## src/rtl/gbc_vga_scanout.sv

```systemverilog
// 160x144 RGB332 VRAM to 640x480@60 VGA scanout, x3 upscale, centred with a solid border.
// Optional GBC_VGA_SCANLINE_EN: half-intensity last sub-row of every scaled source row.
module gbc_vga_scanout #(
  parameter int H_VISIBLE = 640,
  parameter int H_FRONT   = 16,
  parameter int H_SYNC    = 96,
  parameter int H_BACK    = 48,
  parameter int V_VISIBLE = 480,
  parameter int V_FRONT   = 10,
  parameter int V_SYNC    = 2,
  parameter int V_BACK    = 33,
  parameter int SRC_W     = 160,
  parameter int SRC_H     = 144,
  parameter int SCALE     = 3,
  parameter logic [7:0] BORDER_COLOR = 8'h00
) (
  input  logic        i_clk,
  input  logic        i_rst,
  output logic [14:0] o_vramReadAddr,
  input  logic [7:0]  i_vramData,
  output logic        o_hsync,
  output logic        o_vsync,
  output logic [2:0]  o_red,
  output logic [2:0]  o_green,
  output logic [1:0]  o_blue,
  output logic        o_frameStart
);

  localparam int H_TOTAL = H_VISIBLE + H_FRONT + H_SYNC + H_BACK;
  localparam int V_TOTAL = V_VISIBLE + V_FRONT + V_SYNC + V_BACK;
  localparam int HOFF    = (H_VISIBLE - SRC_W * SCALE) / 2;
  localparam int VOFF    = (V_VISIBLE - SRC_H * SCALE) / 2;

  localparam logic [9:0]  H_LAST    = 10'(H_TOTAL - 1);
  localparam logic [9:0]  V_LAST    = 10'(V_TOTAL - 1);
  localparam logic [9:0]  H_VIS     = 10'(H_VISIBLE);
  localparam logic [9:0]  V_VIS     = 10'(V_VISIBLE);
  localparam logic [9:0]  HS_BEG    = 10'(H_VISIBLE + H_FRONT);
  localparam logic [9:0]  HS_END    = 10'(H_VISIBLE + H_FRONT + H_SYNC);
  localparam logic [9:0]  VS_BEG    = 10'(V_VISIBLE + V_FRONT);
  localparam logic [9:0]  VS_END    = 10'(V_VISIBLE + V_FRONT + V_SYNC);
  localparam logic [9:0]  WX_BEG    = 10'(HOFF);
  localparam logic [9:0]  WX_LAST   = 10'(HOFF + SRC_W * SCALE - 1);
  localparam logic [9:0]  WY_BEG    = 10'(VOFF);
  localparam logic [9:0]  WY_END    = 10'(VOFF + SRC_H * SCALE);
  localparam logic [1:0]  SUB_LAST  = 2'(SCALE - 1);
  localparam logic [14:0] LINE_STEP = 15'(SRC_W);

  logic [9:0]  r_hCount, r_vCount;
  logic [1:0]  r_xSub, r_ySub;
  logic [7:0]  r_srcX;
  logic [14:0] r_lineBase;
  logic        r_win1, r_vis1, r_hs1, r_vs1, r_fs1;
  logic        r_win2;
  logic [7:0]  r_fill2;
`ifdef GBC_VGA_SCANLINE_EN
  logic        r_scan1, r_scan2;
`endif

  logic        w_visible, w_window, w_hsync, w_vsync;
  logic [7:0]  w_pix, w_rgb;

  assign w_visible = (r_hCount < H_VIS) && (r_vCount < V_VIS);
  assign w_window  = (r_hCount >= WX_BEG) && (r_hCount <= WX_LAST) &&
                     (r_vCount >= WY_BEG) && (r_vCount < WY_END);
  assign w_hsync   = !((r_hCount >= HS_BEG) && (r_hCount < HS_END));
  assign w_vsync   = !((r_vCount >= VS_BEG) && (r_vCount < VS_END));

  always_ff @(posedge i_clk or posedge i_rst) begin
    if (i_rst) begin
      r_hCount       <= '0;
      r_vCount       <= '0;
      r_xSub         <= '0;
      r_ySub         <= '0;
      r_srcX         <= '0;
      r_lineBase     <= '0;
      o_vramReadAddr <= '0;
      r_win1         <= 1'b0;
      r_vis1         <= 1'b0;
      r_hs1          <= 1'b1;
      r_vs1          <= 1'b1;
      r_fs1          <= 1'b0;
      r_win2         <= 1'b0;
      r_fill2        <= '0;
      o_hsync        <= 1'b1;
      o_vsync        <= 1'b1;
      o_frameStart   <= 1'b0;
`ifdef GBC_VGA_SCANLINE_EN
      r_scan1        <= 1'b0;
      r_scan2        <= 1'b0;
`endif
    end else begin
      if (r_hCount == H_LAST) begin
        r_hCount <= '0;
        r_vCount <= (r_vCount == V_LAST) ? '0 : r_vCount + 10'd1;
      end else begin
        r_hCount <= r_hCount + 10'd1;
      end

      // x state idles at 0 outside the window so every window line starts at srcX=0
      if (w_window) begin
        if (r_xSub == SUB_LAST) begin
          r_xSub <= '0;
          r_srcX <= r_srcX + 8'd1;
        end else begin
          r_xSub <= r_xSub + 2'd1;
        end
      end else begin
        r_xSub <= '0;
        r_srcX <= '0;
      end

      if (r_vCount == '0) begin
        r_ySub     <= '0;
        r_lineBase <= '0;
      end else if (w_window && (r_hCount == WX_LAST)) begin
        if (r_ySub == SUB_LAST) begin
          r_ySub     <= '0;
          r_lineBase <= r_lineBase + LINE_STEP;
        end else begin
          r_ySub <= r_ySub + 2'd1;
        end
      end

      o_vramReadAddr <= w_window ? (r_lineBase + 15'(r_srcX)) : '0;

      r_win1 <= w_window;
      r_vis1 <= w_visible;
      r_hs1  <= w_hsync;
      r_vs1  <= w_vsync;
      r_fs1  <= (r_hCount == '0) && (r_vCount == '0);

      r_win2       <= r_win1;
      r_fill2      <= r_vis1 ? BORDER_COLOR : 8'h00;
      o_hsync      <= r_hs1;
      o_vsync      <= r_vs1;
      o_frameStart <= r_fs1;
`ifdef GBC_VGA_SCANLINE_EN
      r_scan1 <= w_window && (r_ySub == SUB_LAST);
      r_scan2 <= r_scan1;
`endif
    end
  end

  // The VRAM output register acts as the pixel register; only the select is ours.
  always_comb begin
    w_pix = i_vramData;
`ifdef GBC_VGA_SCANLINE_EN
    if (r_scan2) w_pix = {1'b0, i_vramData[7:6], 1'b0, i_vramData[4:3], 1'b0, i_vramData[1]};
`endif
    w_rgb = r_win2 ? w_pix : r_fill2;
  end

  assign o_red   = w_rgb[7:5];
  assign o_green = w_rgb[4:2];
  assign o_blue  = w_rgb[1:0];

endmodule

```

## config.mk

```make
export PLATFORM = asap7
export DESIGN_NAME = gbc_vga_scanout
export DESIGN_NICKNAME = d
export VERILOG_FILES = /design/src/rtl/gbc_vga_scanout.sv
export SDC_FILE = /design/constraint.sdc
export NUM_CORES = 1
export LEC_CHECK = 0
export BUFFER_PORTS_ARGS = -buffer_cell BUFx2_ASAP7_75t_R
export CELL_PAD_IN_SITES_DETAIL_PLACEMENT = 0
export CELL_PAD_IN_SITES_GLOBAL_PLACEMENT = 1
export CORE_MARGIN = 2
export CORE_UTILIZATION = 52
export CORNER = WC
export DETAILED_ROUTE_END_ITERATION = 10
export HOLD_SLACK_MARGIN = 12.0
export PLACE_DENSITY = 0.95
export SYNTH_ARGS = -nofsm -noshare
export SYNTH_HDL_FRONTEND = slang
export SYNTH_SLANG_ARGS = --single-unit
```

## constraint.sdc

```tcl
# times in ps, capacitances in fF
create_clock -name i_clk -period 790 [get_ports i_clk]
set_input_delay 79 -clock i_clk [delete_from_list [all_inputs] [get_ports i_clk]]
set_output_delay 79 -clock i_clk [all_outputs]
set_load 2 [all_outputs]
```

==> results.cfg, run 1 <==
[route]
route.detailed.drc = 0
vias = 2995
routedWlPerCell_um = 1.527
m2_length_um = 318
drt-initial-drc-count = 87
vias_per_cell = 6.112
final_antenna_net_count = 0
routed_wl_um = 748
wl_m3_um = 350
wl_m4_um = 60
dr.pass1.iters = 2

[layout]
utilization_pct = 62.29
nets = 425
seq_area_um2 = 24.64
num_antenna_cells = 0
fillers = 470
multiInputGateArea_um2 = 20.54
final_layout_size_suffix_gt1_share_pct = 31.90
syn_to_final_growth_pct = 16.20

[worst_setup_path]
critPathBufInv = 0
cp-startpoint = r_hCount[0]
worst_setup_path_start_kind = flip-flop
reg2reg_depth = 5
crit_arrival_ps = 661
cp_common_cell = OR5x1
path_delay_family = simple AND/OR/NAND/NOR gates
critPathCaptureType = flip-flop
path_depth = 5
r2r-start = r_hCount[0]
crit_path_max_incr_delay_ps = 136
cp_slowest_cell = DFFASRHQNx1
worstSetupPathType = reg2reg
regToRegSetupSlack_ps = 197
cp_data_required_time_ps = 858
critical_path.max_fanout = 12
cp_cell_sequence = OR5x1 -> OR5x1 -> OR5x1 -> OR2x2 -> XOR2x2

[synth]
synth_common_cells = DFFASRHQNx1, INVx1, AND2x2
ys_types = 35
syn-cell-area_um2 = 48.42
syn-instance-count = 317
seq_area_frac_synth_pct = 50.89
synth_most_common_cell = DFFASRHQNx1
syn_avg_cell_area_um2 = 0.1527
synth_comb_area_leader = simple AND/OR/NAND/NOR gates
synth_fa_ha_area_share_pct = 0.2710
synth_seq_cells = 65
yosys.area_share.simple_pct = 24.48
async_reset_ff_share_pct = 100.0
synth_top_area_share_pct = 50.89
synth_top_area_cell = DFFASRHQNx1
synth_area_leaders = DFFASRHQNx1, AND2x2, AND3x1
synth-compound-area-share_pct = 11.02
synthXorXnorAreaFrac_pct = 6.655
yosysWarnings = 1
synthFlopType = DFFASRHQNx1

[timing]
hold_viol = 0
tightest_slew_ps = 181.6
fin_crit_sh_pct = 75.06
fin_setup_tns_ps = 0
max_freq_ghz = 1.686
maxSlewViolCount = 0
skew_ps = 10.74
relSlewSlack_pct = 43.24
finalCriticalPeriod_ps = 593.0
setup_ws_ps = 197.0
setup_violations = 0
rsz0062_at_grt = no

[worst_hold_path]
min_path_type = in2async

[die]
die_w_um = 13.65
core_um2 = 90.32
die_h_um = 13.65
start_util_pct = 53.61
num_io_pins = 36
design.die.area_um2 = 186.3
rows = 35

[global_routing]
grt_pass1_wl_mm = 1.251
grt-busiest-layer = M2
grt_pass1_vias = 2683
grtUsagem4_pct = 1.775
gr-usage-m2_pct = 12.41
grt_max_degree = 39
m3_usage_pct = 9.422
overflow = 0
gr-usage-all-layers_pct = 5.129

[placed_design]
dp_slack_ps = 208.6
dp_hpwl_um = 564.6
place.port_buffers = 35
place.gp.congestion = 0.5438

[clocking]
path_clk_slew_ps = 52
clk_latency_ps = 98
cts_tree = built
htree_num_levels = 3
root_buffer = BUFx2
postCtsSetupBuffers = 0
cts_buffer_depth = 2
numCtsBuffers = 9
cts.sinks = 65

[outcome]
status = complete, no violations

[pwr]
irDropWorstVdd_uv = 732.2
p_seq_share_pct = 45.1
cellLeakagePower_uw = 0.6155
internal-power_uw = 63.89
p_sw_uw = 31.79
p_per_area_nw_per_um2 = 1712
clkPwrFrac_pct = 50.3
p_comb_share_pct = 4.6
sw_frac_of_total_pct = 33.01

[job]
cap_violations = 0
cells in the final DEF (no fill, tap or decap), drive strengths merged, types with 8 or more instances in the layout:
cell type | synthesis | final
TIEHI | 1 | 65
INV | 45 | 50
AND2 | 27 | 27
OAI21 | 16 | 16
OA21 | 10 | 10
DFFASRHQN | 65 | 65
OR2 | 11 | 11
NAND2 | 8 | 8
OR3 | 21 | 21
BUF | 14 | 48
XOR2 | 13 | 13
NOR2 | 9 | 9
AND3 | 27 | 27
metrics by stage:
| stage | instances | hold slack [ps] | instance area [µm²] | power, µW |
|---|---|---|---|---|
| 6_report | 490 | 42.48 | 56.26 | 96.30 |
| 5_1_grt | 490 | 36.95 | 56.26 | 100.3 |
| 3_5_place_dp | 473 | 67.87 | 54.69 | 49.25 |
| 4_1_cts | 489 | 16.26 | 56.19 | 96.76 |
| 2_1_floorplan | 381 | 67.23 | 51.22 | 48.27 |
| 3_3_place_gp | 473 | 67.72 | 54.69 | 49.22 |
tightest hold or removal path, cell delays in order:
cell	delay (ps)
BUFx2	23
BUFx2	29
INVx3	65
flip-flops by register name, indices dropped and copies added (netlist names), 2 cells and up:
signal,flops
o_vramReadAddr,15
r_hCount,10
r_lineBase,10
r_vCount,10
r_srcX,8
r_xSub,2
r_ySub,2
layout make-up:
cell class | count | area share [%]
Sequential cell | 65 | 43.79
Multi-Input combinational cell | 192 | 36.51
Timing Repair Buffer | 37 | 4.794
Tie cell | 65 | 5.053
Clock buffer | 11 | 1.892
Clock inverter | 5 | 0.7774
Tap cell | 70 | 3.628
Inverter | 45 | 3.550
worst paths after layout:
check                               endpoint
max                              r_vCount[7]
min                              r_vCount[9]
max reg2reg                      r_vCount[7]
min reg2reg                          o_hsync
max in group asynchronous  o_vramReadAddr[6]
min in group i_clk                   o_hsync
logic make-up (layout without fill, tap and decap cells):
kind of cell    after synthesis  after routing
fa+ha+maj                     1              1
simple gates                126            126
compound gates               45             45
other cells                   1             65
buf+inv                      59             98
xor+xnor                     20             20
flops                        65             65
power by group through the flow:
stage               sequential [µW]  combinational, µW  clock, µW
floorplan                      45.0               3.27          0
global placement               45.0               4.24          0
detailed placement             45.0               4.26          0
CTS                            43.4               4.27       49.1
global route                   43.4               4.79       52.1
finish                         43.4               4.40       48.5
layer usage:
metal / up-vias / part of all wire (%)
M5: 0 / 2.4
M7: - / 0
M6: 0 / 0
M4: 19 / 8.0
M2: 1669 / 43
M1: 1179 / -
M3: 128 / 47
timing repair:
action | 4_1_cts | 5_1_grt
hold buffers | 0 | 1
resized for setup | 0 | 0
endpoints found under the hold margin | 0 | 1
No activity file was read; power rests on OpenSTA's default activity.
==> inputs of run 2 (changes only) <==
--- a/config.mk
+++ b/config.mk
@@ -9,11 +9,11 @@
 export CELL_PAD_IN_SITES_DETAIL_PLACEMENT = 0
 export CELL_PAD_IN_SITES_GLOBAL_PLACEMENT = 1
 export CORE_MARGIN = 2
-export CORE_UTILIZATION = 52
+export CORE_UTILIZATION = 49
 export CORNER = WC
 export DETAILED_ROUTE_END_ITERATION = 10
 export HOLD_SLACK_MARGIN = 12.0
-export PLACE_DENSITY = 0.95
+export PLACE_DENSITY = 0.93
 export SYNTH_ARGS = -nofsm -noshare
 export SYNTH_HDL_FRONTEND = slang
 export SYNTH_SLANG_ARGS = --single-unit
==> constraint.sdc (replaced) <==
# times in ps, capacitances in fF
create_clock -name i_clk -period 559 [get_ports i_clk]
set_input_delay 55.9 -clock i_clk [delete_from_list [all_inputs] [get_ports i_clk]]
set_output_delay 55.9 -clock i_clk [all_outputs]
set_load 2 [all_outputs]
==> run 2 against run 1 <==
Clock power rose by 30%. Critical endpoint is now r_vCount[5]. Fmax rose by 14%. Critical path type unchanged. Final cell count rose by 2.0%. Utilization fell by 3.2 points. Setup slack got worse by 160 ps.
==> results.cfg, run 2 (same netlist as run 1, synthesis figures left out) <==
[outcome]
status = complete, no violations

[pwr]
sw_frac_of_total_pct = 34.48
internal-power_uw = 84.74
p_comb_share_pct = 4.6
clkPwrFrac_pct = 48.3
irDropWorstVdd_uv = 928.5
p_seq_share_pct = 47.1
p_sw_uw = 44.92
cellLeakagePower_uw = 0.6257
p_per_area_nw_per_um2 = 2295
p_total_uw = 130.3

[route]
route.detailed.drc = 0
dr.pass1.iters = 2
routed_wl_um = 762
drt-initial-drc-count = 45
final_antenna_net_count = 0
vias = 3060
routedWlPerCell_um = 1.524
vias_per_cell = 6.120

[timing]
rsz0062_at_grt = no
maxSlewViolCount = 0
setup_violations = 0
skew_ps = 11.16
hold_viol = 0
setup_ws_ps = 36.89
relSlewSlack_pct = 24.64
tightest_slew_ps = 241.1
max_freq_ghz = 1.915
fin_setup_tns_ps = 0
fin_crit_sh_pct = 93.40
finalCriticalPeriod_ps = 522.1

[worst_setup_path]
cp_data_required_time_ps = 628
crit_arrival_ps = 591
cp_slowest_cell = DFFASRHQNx1
worstSetupPathType = reg2reg
cp_common_cell = OR5x1
critPathBufInv = 1
cp_cell_sequence = OR5x1 -> OR5x1 -> BUFx2 -> OR3x1 -> OR2x2 -> XNOR2x2
worst_setup_path_start_kind = flip-flop
path_delay_family = simple AND/OR/NAND/NOR gates
critPathCaptureType = flip-flop
crit_path_max_incr_delay_ps = 131
critical_path.max_fanout = 11

[layout]
nets = 433
regMostFlops = o_vramReadAddr
num_antenna_cells = 0
largest_reg_flops = 15
final_cell_mix = DFFASRHQNx1, TIEHIx1, BUFx2
syn_to_final_growth_pct = 17.22
final_layout_size_suffix_gt1_share_pct = 33.18

[clocking]
root_buffer = BUFx2
htree_num_levels = 3
path_clk_slew_ps = 54
cts_tree = built
postCtsSetupBuffers = 0
cts_buffer_depth = 2
cts.sinks = 65
clk_latency_ps = 97
numCtsBuffers = 9
cts_resized = 0

[global_routing]
gr-usage-all-layers_pct = 4.855
grt_pass1_wl_mm = 1.275
grt_max_degree = 54
overflow = 0
grt_pass1_vias = 2798

[die]
core_um2 = 96.05
start_util_pct = 50.41
die_w_um = 13.94
rows = 36
num_io_pins = 36
design.die.area_um2 = 194.3
die_h_um = 13.94

[placed_design]
dp_hpwl_um = 578.1
dp_slack_ps = 43.82
place.gp.congestion = 0.5366
place.port_buffers = 35

[job]
cap_violations = 0

[worst_hold_path]
min_path_type = in2async
[run 2: worst reg2reg max path: cells and delay by family (launching register included)]
kind / cells / stage delay, ps
DFF: 1 / 131
xor gates and xnor gates: 1 / 43
and+or+nand+nor: 4 / 269
buffers and inverters: 1 / 55
[run 2: repair_timing]
action | 4_1_cts | 5_1_grt
setup endpoints to repair | 0 | 0
hold buffers | 1 | 0
endpoints found under the hold margin | 12 | 0
[run 2: path summary, 6_finish.rpt]
kind,start,to,slack (ps),depth (start not counted)
max reg2reg,r_hCount[1],r_vCount[5],37,6
max in group asynchronous,i_rst,r_lineBase[12],355,4
min,i_rst,r_vCount[9],37,3
max,r_hCount[1],r_vCount[5],37,6
min reg2reg,r_win1,r_win2,59,1
min in group i_clk,r_win1,r_win2,59,1
[run 2: layer usage]
| layer | GRT usage, % | wire length, µm | vias to the layer above |
|---|---|---|---|
| M1 | - | - | 1194 |
| M2 | 11.32 | 313 | 1690 |
| M3 | 9.385 | 366 | 160 |
| M4 | 1.564 | 65 | 16 |
| M5 | 1.455 | 15 | 0 |
| M6 | 0 | 0 | 0 |
| M7 | 0 | 0 | - |
[run 2: power by group through the flow]
stage / combinational (µW) / sequential (µW) / clock (µW)
4_1_cts: 5.91 / 61.3 / 64.0
5_1_grt: 6.57 / 61.3 / 67.5
3_3_place_gp: 5.78 / 63.5 / 0
6_report: 6.01 / 61.3 / 62.9
3_5_place_dp: 5.81 / 63.5 / 0
2_1_floorplan: 4.44 / 63.5 / 0
[run 2: area by class of cell]
class,instances,area (µm²)
fill,486,39.29
multi-input combinational,192,20.54
tie,65,2.843
timing repair buffer,45,3.281
sequential,65,24.64
clock buffer,10,0.8602
inverter,45,1.997
clock inverter,6,0.4957
tap,72,2.100
[run 2: through the flow]
stage	hold WS, ps	util, %	instance area (µm²)	instances
2_1_floorplan	67.23	-	51.22	381
3_3_place_gp	67.29	57.60	55.33	483
3_5_place_dp	68.59	57.60	55.33	483
4_1_cts	36.79	59.09	56.76	500
5_1_grt	37.30	59.09	56.76	500
6_report	36.89	59.09	56.76	500
==> inputs of run 3 (changes only) <==
--- a/config.mk
+++ b/config.mk
@@ -9,11 +9,12 @@
 export CELL_PAD_IN_SITES_DETAIL_PLACEMENT = 0
 export CELL_PAD_IN_SITES_GLOBAL_PLACEMENT = 1
 export CORE_MARGIN = 2
-export CORE_UTILIZATION = 49
+export CORE_UTILIZATION = 50
 export CORNER = WC
+export CTS_BUF_LIST = BUFx8_ASAP7_75t_R
 export DETAILED_ROUTE_END_ITERATION = 10
 export HOLD_SLACK_MARGIN = 12.0
-export PLACE_DENSITY = 0.93
+export PLACE_DENSITY = 0.94
 export SYNTH_ARGS = -nofsm -noshare
 export SYNTH_HDL_FRONTEND = slang
 export SYNTH_SLANG_ARGS = --single-unit
==> run 3 against run 2 <==
Wire length unchanged. Sequential power up 1%. Clock power up 50%. Flip-flop and latch count unchanged. Critical path type unchanged.
==> results.cfg, run 3 (same netlist as run 1, synthesis figures left out) <==
[route]
vias_per_cell = 6.139
vias = 3051
route.detailed.drc = 0
drt-initial-drc-count = 134
dr.pass1.iters = 4
routedWlPerCell_um = 1.533
routed_wl_um = 762
final_antenna_net_count = 0

[timing]
finalCriticalPeriod_ps = 518.2
relSlewSlack_pct = 27.06
tightest_slew_ps = 233.4
rsz0062_at_grt = no
max_freq_ghz = 1.930
hold_viol = 0
fin_crit_sh_pct = 92.70
skew_ps = 4.462
maxSlewViolCount = 0
fin_setup_tns_ps = 0
whs_ps = 36.18
setup_violations = 0

[placed_design]
place.gp.congestion = 0.5571
dp_hpwl_um = 566
place.port_buffers = 35

[layout]
utilization_pct = 62.29
regMostFlops = o_vramReadAddr
largest_reg_flops = 15
fillers = 491
final_layout_size_suffix_gt1_share_pct = 33.02
nets = 432
num_antenna_cells = 0
syn_to_final_growth_pct = 18.82
final_cell_mix = DFFASRHQNx1, TIEHIx1, INVx1, BUFx2, AND2x2

[worst_setup_path]
crit_path_max_incr_delay_ps = 121
path_delay_family = simple AND/OR/NAND/NOR gates
critPathBufInv = 0
crit_arrival_ps = 564
cp_slowest_cell = DFFASRHQNx1
critical_path.max_fanout = 6
worstSetupPathType = reg2reg
critPathCaptureType = flip-flop
cp_common_cell = OR5x1
worst_setup_path_start_kind = flip-flop
cp_data_required_time_ps = 605
cp_cell_sequence = OR5x1 -> OR5x1 -> OR5x1 -> OR2x2 -> XOR2x2

[global_routing]
overflow = 0
grt_pass1_vias = 2721
grt_max_degree = 50
gr-usage-all-layers_pct = 5.001
grt_pass1_wl_mm = 1.276

[die]
start_util_pct = 52.42
die_h_um = 13.84
num_io_pins = 36
die_w_um = 13.84
core_um2 = 92.36
design.die.area_um2 = 191.5
rows = 35

[clocking]
path_clk_slew_ps = 23
cts_tree = built
htree_num_levels = 3
cts.sinks = 65
postCtsSetupBuffers = 0
numCtsBuffers = 9
clk_latency_ps = 75
cts_resized = 0
hold_buffers = 0
root_buffer = BUFx8
cts_buffer_depth = 2

[worst_hold_path]
min_path_type = in2async

[pwr]
p_per_area_nw_per_um2 = 2818
irDropWorstVdd_uv = 1200
cellLeakagePower_uw = 0.6454

[outcome]
status = complete, no violations

[job]
cap_violations = 0
run 3: cell count changes in the layout (fill, tap and decap cells not counted), sizes merged:
cell	previous run	this run
BUF	55	54
run 3: final cells by class:
type                       count  area, µm²  area share [%]
clock buffer                  10      1.750           3.041
sequential                    65      24.64           42.83
multi-input combinational    192      20.54           35.71
timing repair buffer          44      3.208           5.575
inverter                      45      1.997           3.472
tie                           65      2.843           4.942
clock inverter                 6     0.5103          0.8870
tap                           70      2.041           3.548
run 3: power by group:
part	internal (µW)	leakage, µW	switching, µW	total (µW)
registers	61.9	0.126	0	62.0
logic	0.750	0.479	4.69	5.92
clock network	51.5	0.0411	42.6	94.2
run 3: final timing paths:
check | from | to | slack (ps) | depth (start not counted)
worst max register to register | r_hCount[1] | r_vCount[7] | 41 | 5
worst max-delay path | r_hCount[1] | r_vCount[7] | 41 | 5
worst min register to register | r_win1 | r_win2 | 68 | 1
worst min-delay path | i_rst | r_vCount[8] | 36 | 2
max in group asynchronous | i_rst | r_srcX[1] | 349 | 3
min in group i_clk | r_win1 | r_win2 | 68 | 1
run 3: metal layers:
metal / track usage (%) / wire, µm / share of wire, %
M2: 12.34 / 325 / 43
M4: 1.449 / 63 / 8.3
M5: 1.566 / 18 / 2.4
M3: 9.184 / 355 / 47
M6: 0 / 0 / 0
M7: 0 / 0 / 0
run 3: stage by stage:
step / setup slack, ps / total power (µW) / std cells / instance area, µm²
after global placement: 49.48 / 69.31 / 481 / 55.27
after floorplan: 40.47 / 67.99 / 381 / 51.22
after CTS: 40.99 / 162.6 / 497 / 57.53
after detailed placement: 44.45 / 69.36 / 481 / 55.27
final: 40.82 / 162.1 / 497 / 57.53
after global routing: 32.22 / 167.5 / 497 / 57.53
